===== src/rtl/fetch_pkg.sv =====
// Shared types and constants for the instruction fetch stage.
// Holds the FSM state type, instruction field positions and the default reset PC.
package fetch_pkg;

  typedef enum logic [1:0] {
    StBoot,
    StFetch,
    StHold
  } fetch_state_e;

  localparam int unsigned OpcodeLsb = 6;
  localparam int unsigned RsLsb     = 4;
  localparam int unsigned RtLsb     = 2;
  localparam int unsigned RdLsb     = 0;

  localparam int unsigned DefaultResetPc = 0;

endpackage


===== src/rtl/fetch_if.sv =====
// Instruction-memory request/response bus between the fetch unit and imem.
// Master is the fetch side; slave is the memory side.
interface fetch_if #(
  parameter int unsigned PC_WIDTH    = 8,
  parameter int unsigned INSTR_WIDTH = 8
);
  logic                   imem_req;
  logic [PC_WIDTH-1:0]    imem_addr;
  logic [INSTR_WIDTH-1:0] imem_rdata;
  logic                   imem_ready;

  modport master (
    output imem_req,
    output imem_addr,
    input  imem_rdata,
    input  imem_ready
  );

  modport slave (
    input  imem_req,
    input  imem_addr,
    output imem_rdata,
    output imem_ready
  );
endinterface


===== src/rtl/fetch_skid_buf.sv =====
// Single-entry skid register holding an instruction fetched while IF/ID was stalled.
// Clear takes priority over load.
module fetch_skid_buf #(
  parameter int unsigned Width = 8
) (
  input  logic             clk,
  input  logic             rst,
  input  logic             load_i,
  input  logic             clear_i,
  input  logic [Width-1:0] data_i,
  output logic [Width-1:0] data_o,
  output logic             full_o
);

  logic [Width-1:0] data_q, data_d;
  logic             full_q, full_d;

  always_comb begin
    data_d = data_q;
    full_d = full_q;
    if (clear_i) begin
      full_d = 1'b0;
    end else if (load_i) begin
      data_d = data_i;
      full_d = 1'b1;
    end
  end

  always_ff @(posedge clk or posedge rst) begin
    if (rst) begin
      data_q <= '0;
      full_q <= 1'b0;
    end else begin
      data_q <= data_d;
      full_q <= full_d;
    end
  end

  assign data_o = data_q;
  assign full_o = full_q;

endmodule


===== src/rtl/fetch_unit.sv =====
// Instruction fetch stage: drives imem requests, owns the PC and the IF/ID register,
// and parks an instruction in a skid buffer when the pipeline stalls mid-fetch.
module fetch_unit
  import fetch_pkg::*;
#(
  parameter int unsigned         PC_WIDTH    = 8,
  parameter int unsigned         INSTR_WIDTH = 8,
  parameter logic [PC_WIDTH-1:0] RESET_PC    = PC_WIDTH'(DefaultResetPc)
) (
  input  logic                   clk,
  input  logic                   rst,
  input  logic                   stall_i,
  input  logic                   branch_taken_i,
  input  logic [PC_WIDTH-1:0]    branch_target_i,
  fetch_if.master                imem,
  output logic [INSTR_WIDTH-1:0] if_id_instr_o,
  output logic [PC_WIDTH-1:0]    if_id_pc_o,
  output logic                   if_id_valid_o,
  output logic [1:0]             id_rs_o,
  output logic [1:0]             id_rt_o
);

  fetch_state_e           state_q, state_d;
  logic [PC_WIDTH-1:0]    pc_q, pc_d;
  logic [INSTR_WIDTH-1:0] instr_q, instr_d;
  logic [PC_WIDTH-1:0]    ifpc_q, ifpc_d;
  logic                   valid_q, valid_d;
  logic                   skid_load, skid_clear, skid_full;
  logic [INSTR_WIDTH-1:0] skid_data;
  logic                   req;

  fetch_skid_buf #(
    .Width (INSTR_WIDTH)
  ) u_skid (
    .clk     (clk),
    .rst     (rst),
    .load_i  (skid_load),
    .clear_i (skid_clear),
    .data_i  (imem.imem_rdata),
    .data_o  (skid_data),
    .full_o  (skid_full)
  );

  always_comb begin
    state_d    = state_q;
    pc_d       = pc_q;
    instr_d    = instr_q;
    ifpc_d     = ifpc_q;
    valid_d    = valid_q;
    skid_load  = 1'b0;
    skid_clear = 1'b0;
    req        = 1'b0;
    unique case (state_q)
      StBoot: state_d = StFetch;
      StFetch: begin
        req = 1'b1;
        if (branch_taken_i) begin
          // Redirect wins; the response arriving this cycle belongs to the wrong path.
          pc_d       = branch_target_i;
          valid_d    = 1'b0;
          skid_clear = 1'b1;
        end else if (imem.imem_ready && !stall_i) begin
          instr_d = imem.imem_rdata;
          ifpc_d  = pc_q;
          valid_d = 1'b1;
          pc_d    = pc_q + PC_WIDTH'(1);
        end else if (imem.imem_ready) begin
          skid_load = 1'b1;
          state_d   = StHold;
        end else if (!stall_i) begin
          valid_d = 1'b0;
        end
      end
      StHold: begin
        if (branch_taken_i) begin
          pc_d       = branch_target_i;
          valid_d    = 1'b0;
          skid_clear = 1'b1;
          state_d    = StFetch;
        end else if (!stall_i) begin
          instr_d    = skid_data;
          ifpc_d     = pc_q;
          valid_d    = 1'b1;
          pc_d       = pc_q + PC_WIDTH'(1);
          skid_clear = 1'b1;
          state_d    = StFetch;
        end
      end
      default: state_d = StBoot;
    endcase
  end

  always_ff @(posedge clk or posedge rst) begin
    if (rst) begin
      state_q <= StBoot;
      pc_q    <= RESET_PC;
      instr_q <= '0;
      ifpc_q  <= '0;
      valid_q <= 1'b0;
    end else begin
      state_q <= state_d;
      pc_q    <= pc_d;
      instr_q <= instr_d;
      ifpc_q  <= ifpc_d;
      valid_q <= valid_d;
    end
  end

  assign imem.imem_req  = req;
  assign imem.imem_addr = pc_q;
  assign if_id_instr_o  = instr_q;
  assign if_id_pc_o     = ifpc_q;
  assign if_id_valid_o  = valid_q;
  assign id_rs_o        = valid_q ? instr_q[RsLsb +: 2] : 2'b00;
  assign id_rt_o        = valid_q ? instr_q[RtLsb +: 2] : 2'b00;

endmodule

===== src/flat_wrapper.sv =====
// flat-port wrapper written by rule: the top's interface ports become plain ports
module fetch_unit_flat import fetch_pkg::*;
#(
  parameter int unsigned         PC_WIDTH    = 8,
  parameter int unsigned         INSTR_WIDTH = 8,
  parameter logic [PC_WIDTH-1:0] RESET_PC    = PC_WIDTH'(DefaultResetPc)
)
  (clk, rst, stall_i, branch_taken_i, branch_target_i, if_id_instr_o, if_id_pc_o, if_id_valid_o, id_rs_o, id_rt_o, imem_imem_req, imem_imem_addr, imem_imem_rdata, imem_imem_ready);
  fetch_if #(.PC_WIDTH(PC_WIDTH), .INSTR_WIDTH(INSTR_WIDTH)) imem_i ();
  input  logic clk;
  input  logic rst;
  input  logic stall_i;
  input  logic branch_taken_i;
  input  logic [PC_WIDTH-1:0] branch_target_i;
  output logic [INSTR_WIDTH-1:0] if_id_instr_o;
  output logic [PC_WIDTH-1:0] if_id_pc_o;
  output logic if_id_valid_o;
  output logic [1:0] id_rs_o;
  output logic [1:0] id_rt_o;
  output wire logic [$bits(imem_i.imem_req)-1:0] imem_imem_req;
  output wire logic [$bits(imem_i.imem_addr)-1:0] imem_imem_addr;
  input wire logic [$bits(imem_i.imem_rdata)-1:0] imem_imem_rdata;
  input wire logic [$bits(imem_i.imem_ready)-1:0] imem_imem_ready;
  assign imem_imem_req = imem_i.imem_req;
  assign imem_imem_addr = imem_i.imem_addr;
  assign imem_i.imem_rdata = imem_imem_rdata;
  assign imem_i.imem_ready = imem_imem_ready;
  fetch_unit #(.PC_WIDTH(PC_WIDTH), .INSTR_WIDTH(INSTR_WIDTH), .RESET_PC(RESET_PC)) u_core (.clk(clk), .rst(rst), .stall_i(stall_i), .branch_taken_i(branch_taken_i), .branch_target_i(branch_target_i), .imem(imem_i), .if_id_instr_o(if_id_instr_o), .if_id_pc_o(if_id_pc_o), .if_id_valid_o(if_id_valid_o), .id_rs_o(id_rs_o), .id_rt_o(id_rt_o));
endmodule

===== config.mk =====
export PLATFORM = asap7
export DESIGN_NAME = fetch_unit_flat
export DESIGN_NICKNAME = d
export VERILOG_FILES = /design/src/rtl/fetch_pkg.sv /design/src/rtl/fetch_if.sv /design/src/rtl/fetch_skid_buf.sv /design/src/rtl/fetch_unit.sv /design/src/flat_wrapper.sv
export SDC_FILE = /design/constraint.sdc
export NUM_CORES = 1
export LEC_CHECK = 0
export ABC_CLOCK_PERIOD_IN_PS = 400
export BUFFER_PORTS_ARGS = -buffer_cell BUFx4_ASAP7_75t_R
export CORE_ASPECT_RATIO = 0.7
export CORE_MARGIN = 1.5
export CORE_UTILIZATION = 50
export CORNER = BC
export DETAILED_ROUTE_END_ITERATION = 7
export PLACE_DENSITY = 0.81
export SKIP_LAST_GASP = 1
export SYNTH_ARGS = -nofsm -noshare
export SYNTH_HDL_FRONTEND = slang
export SYNTH_HIERARCHICAL = 1
export SYNTH_MINIMUM_KEEP_SIZE = 0
export SYNTH_SLANG_ARGS = --single-unit

===== constraint.sdc =====
# times in ps, capacitances in fF
create_clock -name clk -period 400 [get_ports clk]
set_input_delay 40 -clock clk [delete_from_list [all_inputs] [get_ports clk]]
set_output_delay 40 -clock clk [all_outputs]
set_load 1 [all_outputs]

==> impl_results.md, run 1 <==
- Dpl cells: 340
- DP Worst Slack: 173 ps
- Setup Viol. Count Final: 0
- Worst Path Buf+Inv: 2
- Iteration-0 DRC Markers: 106
- Crit path max-delay family: flip-flops
- Antenna viol nets, final: 0
- M4 Routed Length: 98 µm
- Postcts setup bufs: 0
- Layout Nets: 322
- Worst-path clk slew: 25 ps
- Status: finished clean
- R2R Path End: u_core/u_skid/data_o[5]
- M2 Routed Length: 232 µm
- Slew headroom: 0.481
- Worst EP arrival: 201 ps
- Detailed-route via count: 2421
- Worst-Margin Slew: 166 ps
- Clk buf depth: 2
- Gr usage total: 0.0655
- Min cycle time layout: 241 ps
- Diode count: 0
- Flop2flop setup slack: 167 ps
- CTS H-Tree Depth: 2
- Worst Reg-to-Reg Cells: 5
- DIE AREA: 118 µm²
- Fin crit share: 0.603
- Hold Fails Final Rpt: 0
- Inserted Clock Buffers: 5
- Startpoint types: flip-flop
- Layout cell share with drive strength beyond 1: 0.358
- Final HPWL DP: 499 µm
- Reg-to-reg startpoint: u_core/state_q[0]
- GR Util M3: 0.111
- DRT Pass-1 Iters: 4
- Post-Route Utilization: 0.656
- Final non-filler cell total: 348
- Site row count: 23
- Crit-path slowest cell: DFFASRHQNx1
- Req. time, crit path: 360 ps
- Synth Instances: 223
- WL per Instance: 1.81 µm
- Drc violations: 0
- Critical path type: flip-flop to output port
- Area of the multi-input gates: 14.1 µm²
- Slack of the critical path: 159 ps
- Peak supply drop: 0.00502 V
- Clock group share of total power: 0.153
- Gpl congestion: 0.553
- M2 usage: 0.160
- Mapped Avg Cell Area: 0.137 µm²
- Worst path max stage delay: 81 ps
- Vias in the first global route: 2077
- Count of pins over their slew limit: 0
- P_leak: 18.4 nW
- Setup Skew: 3.32 ps
- Post-Syn Area: 30.5 µm²
- Core ar.: 57.7 µm²
- Vias per cell: 6.96
- RSZ-0062 raised after global routing: no
- Crit. End Element: output port
- Power per cell area: 11800 mW/mm²
- Largest net degree at the start of global routing: 28
- Die Y: 9.54 µm
- Final wirelength: 631 µm
- Reg area: 13.3 µm²
- Worst path cell trace: INVx2, AND2x2, BUFx4
- Max cap viols: 0
- Switching part of the total: 0.344
- Worst hold path class: primary input to asynchronous set/reset pin
- Die Wd: 12.3 µm
- P_sw: 154 µW
- Gr busiest metal: M2
- Cts hold-fix bufs: 0
- GR Util M4: 0.0310
- Internal power: 294 µW
- # clock sinks: 35
- CTS tree: built
- FILL cells: 340
- Post-cts sizing count: 0
- Remaining global-route overflow: 0
- Combinational share of power: 0.389
- Clk root buf: BUFx2
- Seq pwr share: 0.458
- M3 Routed Length: 270 µm
- Crit Path Max Fanout: 17
- Sum Neg Setup Slack: 0 ps
- Syn. warnings: 34
- Peak Freq: 4150 MHz
- IO Pins: 51
- Area growth syn-to-layout: 24.0%
- First-pass GRT wire length: 1000 µm
- Port Buffer Count: 50
- Worst skew pair latency: 38 ps
- Starting Density: 0.529
sequential cells by signal, indices dropped and copies added, names as in the netlist:
name and cells:
u_core/if_id_instr_o 8, u_core/u_skid/data_o 8, u_core/if_id_pc_o 8, u_core/imem.imem_addr 8
u_core/if_id_valid_o 1, u_core/state_q 2
worst max path at each step:
stage	startpoint	endpoint	slack (ps)	cells after the start
detailed placement	u_core/state_q[0]	u_core/u_skid/data_o[3]	173	5
finish	u_core/state_q[0]	imem_imem_req	159	3
floorplan	branch_taken_i	u_core/u_skid/data_o[0]	209	9
global route	u_core/state_q[0]	imem_imem_req	154	3
CTS	u_core/state_q[0]	imem_imem_req	160	3
global placement	u_core/state_q[0]	u_core/u_skid/data_o[2]	177	5
per-layer routing:
layer	vias up	share of wire
M3	214	0.43
M6	0	0
M4	34	0.16
M7	-	0
M2	1273	0.37
M5	0	0.046
M1	900	-
layout make-up:
type                            instances  area share
Tie cell                               35      0.0405
Tap cell                               46      0.0355
Multi-Input combinational cell        132       0.372
Clock buffer                            6      0.0116
Sequential cell                        35       0.351
Clock inverter                          2     0.00385
Timing Repair Buffer                   50       0.135
Inverter                               42      0.0509
stage by stage:
stage	instance area, µm²	hold slack [ps]	power (mW)
6_report	37.8	13.4	0.448
5_1_grt	37.8	13.5	0.464
4_1_cts	37.8	13.6	0.450
3_5_place_dp	37.3	39.7	0.385
3_3_place_gp	37.3	39.5	0.383
2_1_floorplan	32.0	37.3	0.317
worst register-to-register path, delay by kind of cell, from the launching register on:
family | cells | stage delay (ps)
compound gates | 2 | 57
buf+inv | 1 | 36
flops | 1 | 82
simple gates | 2 | 47
power by group through the flow:
| stage | clock network (mW) | logic (mW) | registers (mW) |
|---|---|---|---|
| final | 0.0685 | 0.174 | 0.205 |
| after global placement | 0 | 0.174 | 0.209 |
| after global routing | 0.0730 | 0.183 | 0.208 |
| after detailed placement | 0 | 0.175 | 0.210 |
| after floorplan | 0 | 0.117 | 0.200 |
| after CTS | 0.0690 | 0.176 | 0.206 |
placed cells by master (no fill, tap or decap), drive strengths merged:
cell       count
BUF           56
INV           44
DFFASRHQN     35
TIEHI         35
OA21          22
OR3           22
OA211         14
AOI21         13
AO21          11
NOR2           9
AO221          8
AND2           6
OAI22          5
AND3           5
AO32           4
NAND2          3
AOI22          2
AO22           2
NOR3           1
AND5           1
OAI21          1
AO222          1
OR2            1
OR5            1
Power figures use the tool's default switching activity.
==> run 2: changes to the inputs <==
- ABC_CLOCK_PERIOD_IN_PS: 400 -> 201
- PLACE_DENSITY: 0.81 -> 0.84
- clock period: 400 -> 201 ps (I/O delays scaled with it)
==> run 2 against run 1 <==
- setup slack got worse by 140 ps
- critical path depth rose by 3
- sequential power up 95%
- non-clock buffer count rose by 15
- sequential share of layout area fell by 1.1 points
- die area unchanged
- critical endpoint is now u_core/u_skid/data_o[0]
==> impl_results.md, run 2 (synthesis gave the netlist of run 1 again) <==
- Drc violations: 0 (unchanged)
- Finished Cell Area: 39.1 µm² (+3.3%)
- Power per cell area: 23200 mW/mm² (+96%)
- Site row count: 23 (unchanged)
- Sum Neg Setup Slack: 0 ps (unchanged)
- Clk root buf: BUFx2
- Worst Reg-to-Reg Cells: 6 (+1)
- Critical path type: flip-flop to flip-flop
- Reg-to-reg startpoint: u_core/state_q[0]
- Gr usage total: 0.0667 (+0.00125)
- WL per Instance: 1.76 µm (-2.9%)
- Power Total: 906 µW (+100%)
- Diode count: 0 (unchanged)
- Worst-path clk slew: 25 ps (about the same)
- CTS tree: built
- Worst skew pair latency: 38 ps (about the same)
- Die Wd: 12.3 µm (unchanged)
- Layout Nets: 337 (+4.7%)
- Peak Freq: 5520 MHz
- Setup Skew: 2.51 ps (-0.809 ps)
- M3 Routed Length: 276 µm (+2.2%)
- Setup Viol. Count Final: 0 (unchanged)
- Worst path max stage delay: 51 ps (-30 ps)
- Largest net degree at the start of global routing: 28 (unchanged)
- # clock sinks: 35 (unchanged)
- DP Area: 38.1 µm² (+2.3%)
- Min cycle time layout: 181 ps
- M4 Routed Length: 78 µm (-20%)
- IO Pins: 51 (unchanged)
- Die Y: 9.54 µm (unchanged)
- Worst EP arrival: 207 ps (+6 ps)
- Starting Density: 0.529 (unchanged)
- Peak supply drop: 0.0102 V (+100%)
- Req. time, crit path: 227 ps (-133 ps)
- Crit. End Element: flip-flop
- Gpl congestion: 0.524 (-5.2%)
- R2R Path End: u_core/u_skid/data_o[0]
- Flop2flop setup slack: 20 ps (-147 ps)
- Iteration-0 DRC Markers: 80 (-25%)
- Fin crit share: 0.901
- DIE AREA: 118 µm² (unchanged)
- M2 Routed Length: 252 µm (+8.6%)
- P_leak: 19.5 nW (+5.9%)
- Vias per cell: 6.67 (-4.2%)
- Detailed-route via count: 2420 (-0.041%)
- Worst path cell trace: BUFx3, OR3x1, NOR2x1, INVx3, NOR2x2, OA21x2
- Crit Path Max Fanout: 15 (-2)
- Startpoint types: flip-flop
- Postcts setup bufs: 0 (unchanged)
- CTS H-Tree Depth: 2 (unchanged)
- Hold Fails Final Rpt: 0 (unchanged)
- Remaining global-route overflow: 0 (unchanged)
- Antenna viol nets, final: 0 (unchanged)
- Core ar.: 57.7 µm² (unchanged)
- RSZ-0062 raised after global routing: no
- Max cap viols: 0 (unchanged)
- Final wirelength: 639 µm (+1.3%)
- Inserted Clock Buffers: 5 (unchanged)
- Vias in the first global route: 2117 (+1.9%)
- Worst hold path class: primary input to asynchronous set/reset pin
- Cts hold-fix bufs: 5 (+5)
- Count of pins over their slew limit: 0 (unchanged)
- Final HPWL DP: 512 µm (+2.6%)
- First-pass GRT wire length: 1020 µm (+1.6%)
- Layout cell share with drive strength beyond 1: 0.388 (+0.0304)
- Port Buffer Count: 50 (unchanged)
- Commonest non-fill, non-tap cell in the layout: BUFx4
- Worst-Margin Slew: 69.2 ps (-96.8 ps)
- DRT Pass-1 Iters: 5 (+1)
- Slew headroom: 0.784 (+0.303)
- Area growth syn-to-layout: 28.0%
- Hold_ws: 6.68 ps (-6.76 ps)
- Post-cts sizing count: 0 (unchanged)
- Crit-path slowest cell: DFFASRHQNx1
- Leading cell types in the layout, fill and taps excluded: BUFx4 (50), INVx1 (38), DFFASRHQNx1 (35), TIEHIx1 (35), OA21x2 (22)
- Worst Setup SP: u_core/state_q[0]
- Capture point of the critical path: u_core/u_skid/data_o[0]
- Clk buf depth: 2 (unchanged)
- Status: finished clean
[run 2: changes by cell type in the layout (fill, tap and decap cells not counted)]
cell   change
BUFx2      +5
BUFx3     +10
[run 2: metal layers]
metal | GRT usage | vias up | part of all wire
M1 | - | 930 | -
M2 | 0.165 | 1293 | 0.39
M3 | 0.115 | 165 | 0.43
M4 | 0.0232 | 32 | 0.12
M5 | 0.0249 | 0 | 0.050
M6 | 0 | 0 | 0
M7 | 0 | - | 0
[run 2: worst min-delay path by stage]
stage                     startpoint                       to  slack [ps]  cells after the start
after floorplan                  rst  u_core/u_skid/data_o[0]          17                      1
after global placement           rst  u_core/u_skid/data_o[3]          36                      2
after detailed placement         rst  u_core/u_skid/data_o[6]          36                      2
after CTS                        rst  u_core/u_skid/data_o[3]           6                      3
after global routing             rst  u_core/u_skid/data_o[1]           6                      3
final                            rst  u_core/u_skid/data_o[1]           7                      3
[run 2: stage by stage]
stage,std cells,setup WS (ps),utilization
final,363,19.9,0.677
after global routing,363,14.9,0.677
after CTS,363,21.3,0.677
after detailed placement,350,24.7,0.661
after global placement,350,27.8,0.661
after floorplan,256,16.4,-
[run 2: final cells by class]
cell class,count,area (µm²)
clock inverters,2,0.146
well taps,46,1.34
tie cells,35,1.53
inverters,42,1.92
multi-input cells,132,14.1
fillers,316,18.6
flip-flops and latches,35,13.3
clock buffers,6,0.437
repair buffers,65,6.34
[run 2: critical path, delay by kind of cell (launching register included)]
kind                   cells  cell delay (ps)
AO/OA/AOI/OAI              1               20
buffers and inverters      2               40
AND/OR/NAND/NOR            3               56
flip-flops                 1               51
[run 2: where the power goes]
group          internal (mW)  switching (mW)  total [mW]
clock                 0.0454          0.0912       0.137
sequential             0.340          0.0592       0.399
combinational          0.211           0.160       0.370
==> run 3: changes to the inputs <==
- ABC_CLOCK_PERIOD_IN_PS: 201 -> 150
- BUFFER_PORTS_ARGS: -buffer_cell BUFx4_ASAP7_75t_R -> not set
- DONT_BUFFER_PORTS: not set -> 1
- PLACE_DENSITY: 0.84 -> 0.76
- TNS_END_PERCENT: not set -> 1
- clock period: 201 -> 150 ps (I/O delays scaled with it)
==> run 3 against run 2 <==
- the flow now finishes with violations (setup timing)
- final cell count fell by 2.5%
- fmax increased by 9.4%
- clock skew rose by 0.80 ps
==> impl_results.md, run 3 (synthesis gave the netlist of run 1 again) <==
- RSZ-0062 raised after global routing: yes
- Final wirelength: 707 µm (+11%)
- Port Buffer Count: 0 (-100%)
- Core ar.: 57.7 µm² (unchanged)
- Iteration-0 DRC Markers: 36 (-55%)
- Worst EP arrival: 192 ps (-16 ps)
- Sum Neg Setup Slack: -431 ps (-431 ps)
- Setup Skew: 3.31 ps (+0.796 ps)
- Die Wd: 12.3 µm (unchanged)
- Power per cell area: 31200 mW/mm² (+34%)
- Inserted Clock Buffers: 5 (unchanged)
- Crit-path slowest cell: DFFASRHQNx1
- Vias in the first global route: 2187 (+3.3%)
- Crit. End Element: flip-flop
- Area of the multi-input gates: 14.3 µm² (+1.9%)
- # clock sinks: 35 (unchanged)
- Leading cell types in the layout, fill and taps excluded: INVx1 (38), BUFx2 (36), DFFASRHQNx1 (35), TIEHIx1 (35), OA21x2 (22)
- Antenna viol nets, final: 0 (unchanged)
- Max cap viols: 0 (unchanged)
- Startpoint types: flip-flop
- Peak supply drop: 0.0125 V (+23%)
- Crit path max-delay family: flip-flops
- Count of pins over their slew limit: 0 (unchanged)
- Worst-Margin Slew: 65.7 ps (-3.49 ps)
- Commonest non-fill, non-tap cell in the layout: INVx1
- Area growth syn-to-layout: 24.2%
- Min cycle time layout: 165 ps (-15.6 ps)
- Slew headroom: 0.795 (+0.0109)
- Largest net degree at the start of global routing: 28 (unchanged)
- Post-Route Utilization: 0.657 (-0.0205)
- Crit Path Max Fanout: 8 (-7)
- Worst path max stage delay: 57 ps (+6 ps)
- Layout Nets: 329 (-2.4%)
- Req. time, crit path: 176 ps (-51 ps)
- P_leak: 18.8 nW (-3.9%)
- Starting Density: 0.529 (unchanged)
- FILL cells: 306 (-3.2%)
- Remaining global-route overflow: 0 (unchanged)
- CTS tree: built
- Reg area: 13.3 µm² (unchanged)
- Gpl congestion: 0.528 (+0.74%)
- Slack of the critical path: -15.4 ps (-35.4 ps)
- DRT Pass-1 Iters: 4 (-1)
- Gr usage total: 0.0737 (+0.00695)
- Hold Fails Final Rpt: 0 (unchanged)
- Worst hold path class: primary input to asynchronous set/reset pin
- Clk buf depth: 2 (unchanged)
- Worst path cell trace: INVx2, AND2x4, AO22x2, NOR2x2, OA21x2
- Peak Freq: 6040 MHz (+9.4%)
- Critical path type: flip-flop to flip-flop
- Diode count: 0 (unchanged)
- DP Worst Slack: -15.8 ps (-40.5 ps)
- Worst-path clk slew: 24 ps (about the same)
- WL per Instance: 2.00 µm (+13%)
- Layout cell share with drive strength beyond 1: 0.373 (-0.0146)
- Violated checks: setup timing
- Final HPWL DP: 515 µm (+0.61%)
- Site row count: 23 (unchanged)
- Finished Cell Area: 37.9 µm² (-3.0%)
- Status: complete, but fails checks
- Setup Viol. Count Final: 34 (+34)
- DIE AREA: 118 µm² (unchanged)
- Drc violations: 0 (unchanged)
- First-pass GRT wire length: 1110 µm (+9.3%)
- Worst skew pair latency: 38 ps (about the same)
- Vias per cell: 7.11 (+6.7%)
- CTS H-Tree Depth: 2 (unchanged)
- Die Y: 9.54 µm (unchanged)
- Fin crit share: 1.10 (+0.202)
- Clk root buf: BUFx2
- IO Pins: 51 (unchanged)
- DP Area: 34.6 µm² (-9.1%)
- Postcts setup bufs: 0 (unchanged)
- Worst Path Buf+Inv: 1 (-1)
- Detailed-route via count: 2518 (+4.0%)
[run 3: changes by cell type in the layout (fill, tap and decap cells not counted), sizes merged]
cell  change
INV       -2
AO22      +1
BUF       -8
[run 3: worst paths after layout]
check | from | end | slack (ps) | cells past startpoint
setup / recovery | u_core/state_q[0] | u_core/u_skid/data_o[0] | -15 | 5
hold / removal | rst | u_core/u_skid/data_o[2] | 0.5 | 4
setup reg to reg | u_core/state_q[0] | u_core/u_skid/data_o[0] | -15 | 5
hold reg to reg | u_core/if_id_pc_o[1] | u_core/if_id_pc_o[1] | 40 | 1
max in group asynchronous | rst | u_core/if_id_instr_o[1] | 121 | 4
min in group clk | branch_taken_i | u_core/imem.imem_addr[4] | 1 | 3
[run 3: timing repair]
item,4_1_cts,5_1_grt
hold buffers,30,1
pin swaps,2,2
gates cloned,1,0
endpoints found under the setup margin,34,34
resized for setup,1,1
endpoints found under the hold margin,52,1
[run 3: area by class of cell]
cell class,count,share of cell area
Tie cell,35,0.0404
Timing Repair Buffer,56,0.124
Tap cell,46,0.0354
Sequential cell,35,0.350
Multi-Input combinational cell,133,0.379
Clock buffer,7,0.0204
Inverter,42,0.0508
[run 3: stage by stage]
stage | power [mW] | hold slack (ps) | cells
final | 1.18 | 0.508 | 354
after global routing | 1.22 | 0.377 | 354
after CTS | 1.18 | 0.452 | 353
after detailed placement | 0.930 | 12.8 | 315
after global placement | 0.926 | 12.9 | 315
after floorplan | 0.849 | 12.3 | 256
[run 3: worst min-delay path: cells and delay by family]
kind                   cells  cell delay [ps]
buffers and inverters      4               49
[run 3: metal layers]
layer | vias to the layer above | global-route usage | wire (µm)
M7 | - | 0 | 0
M6 | 0 | 0 | 0
M5 | 0 | 0.0184 | 38
M4 | 31 | 0.0280 | 107
M3 | 239 | 0.126 | 297
M2 | 1332 | 0.190 | 263
M1 | 916 | - | -
[run 3: power breakdown]
group / switching [mW] / total, mW / internal (mW)
Sequential: 0.0574 / 0.513 / 0.456
Combinational: 0.231 / 0.434 / 0.203
Clock: 0.115 / 0.234 / 0.120
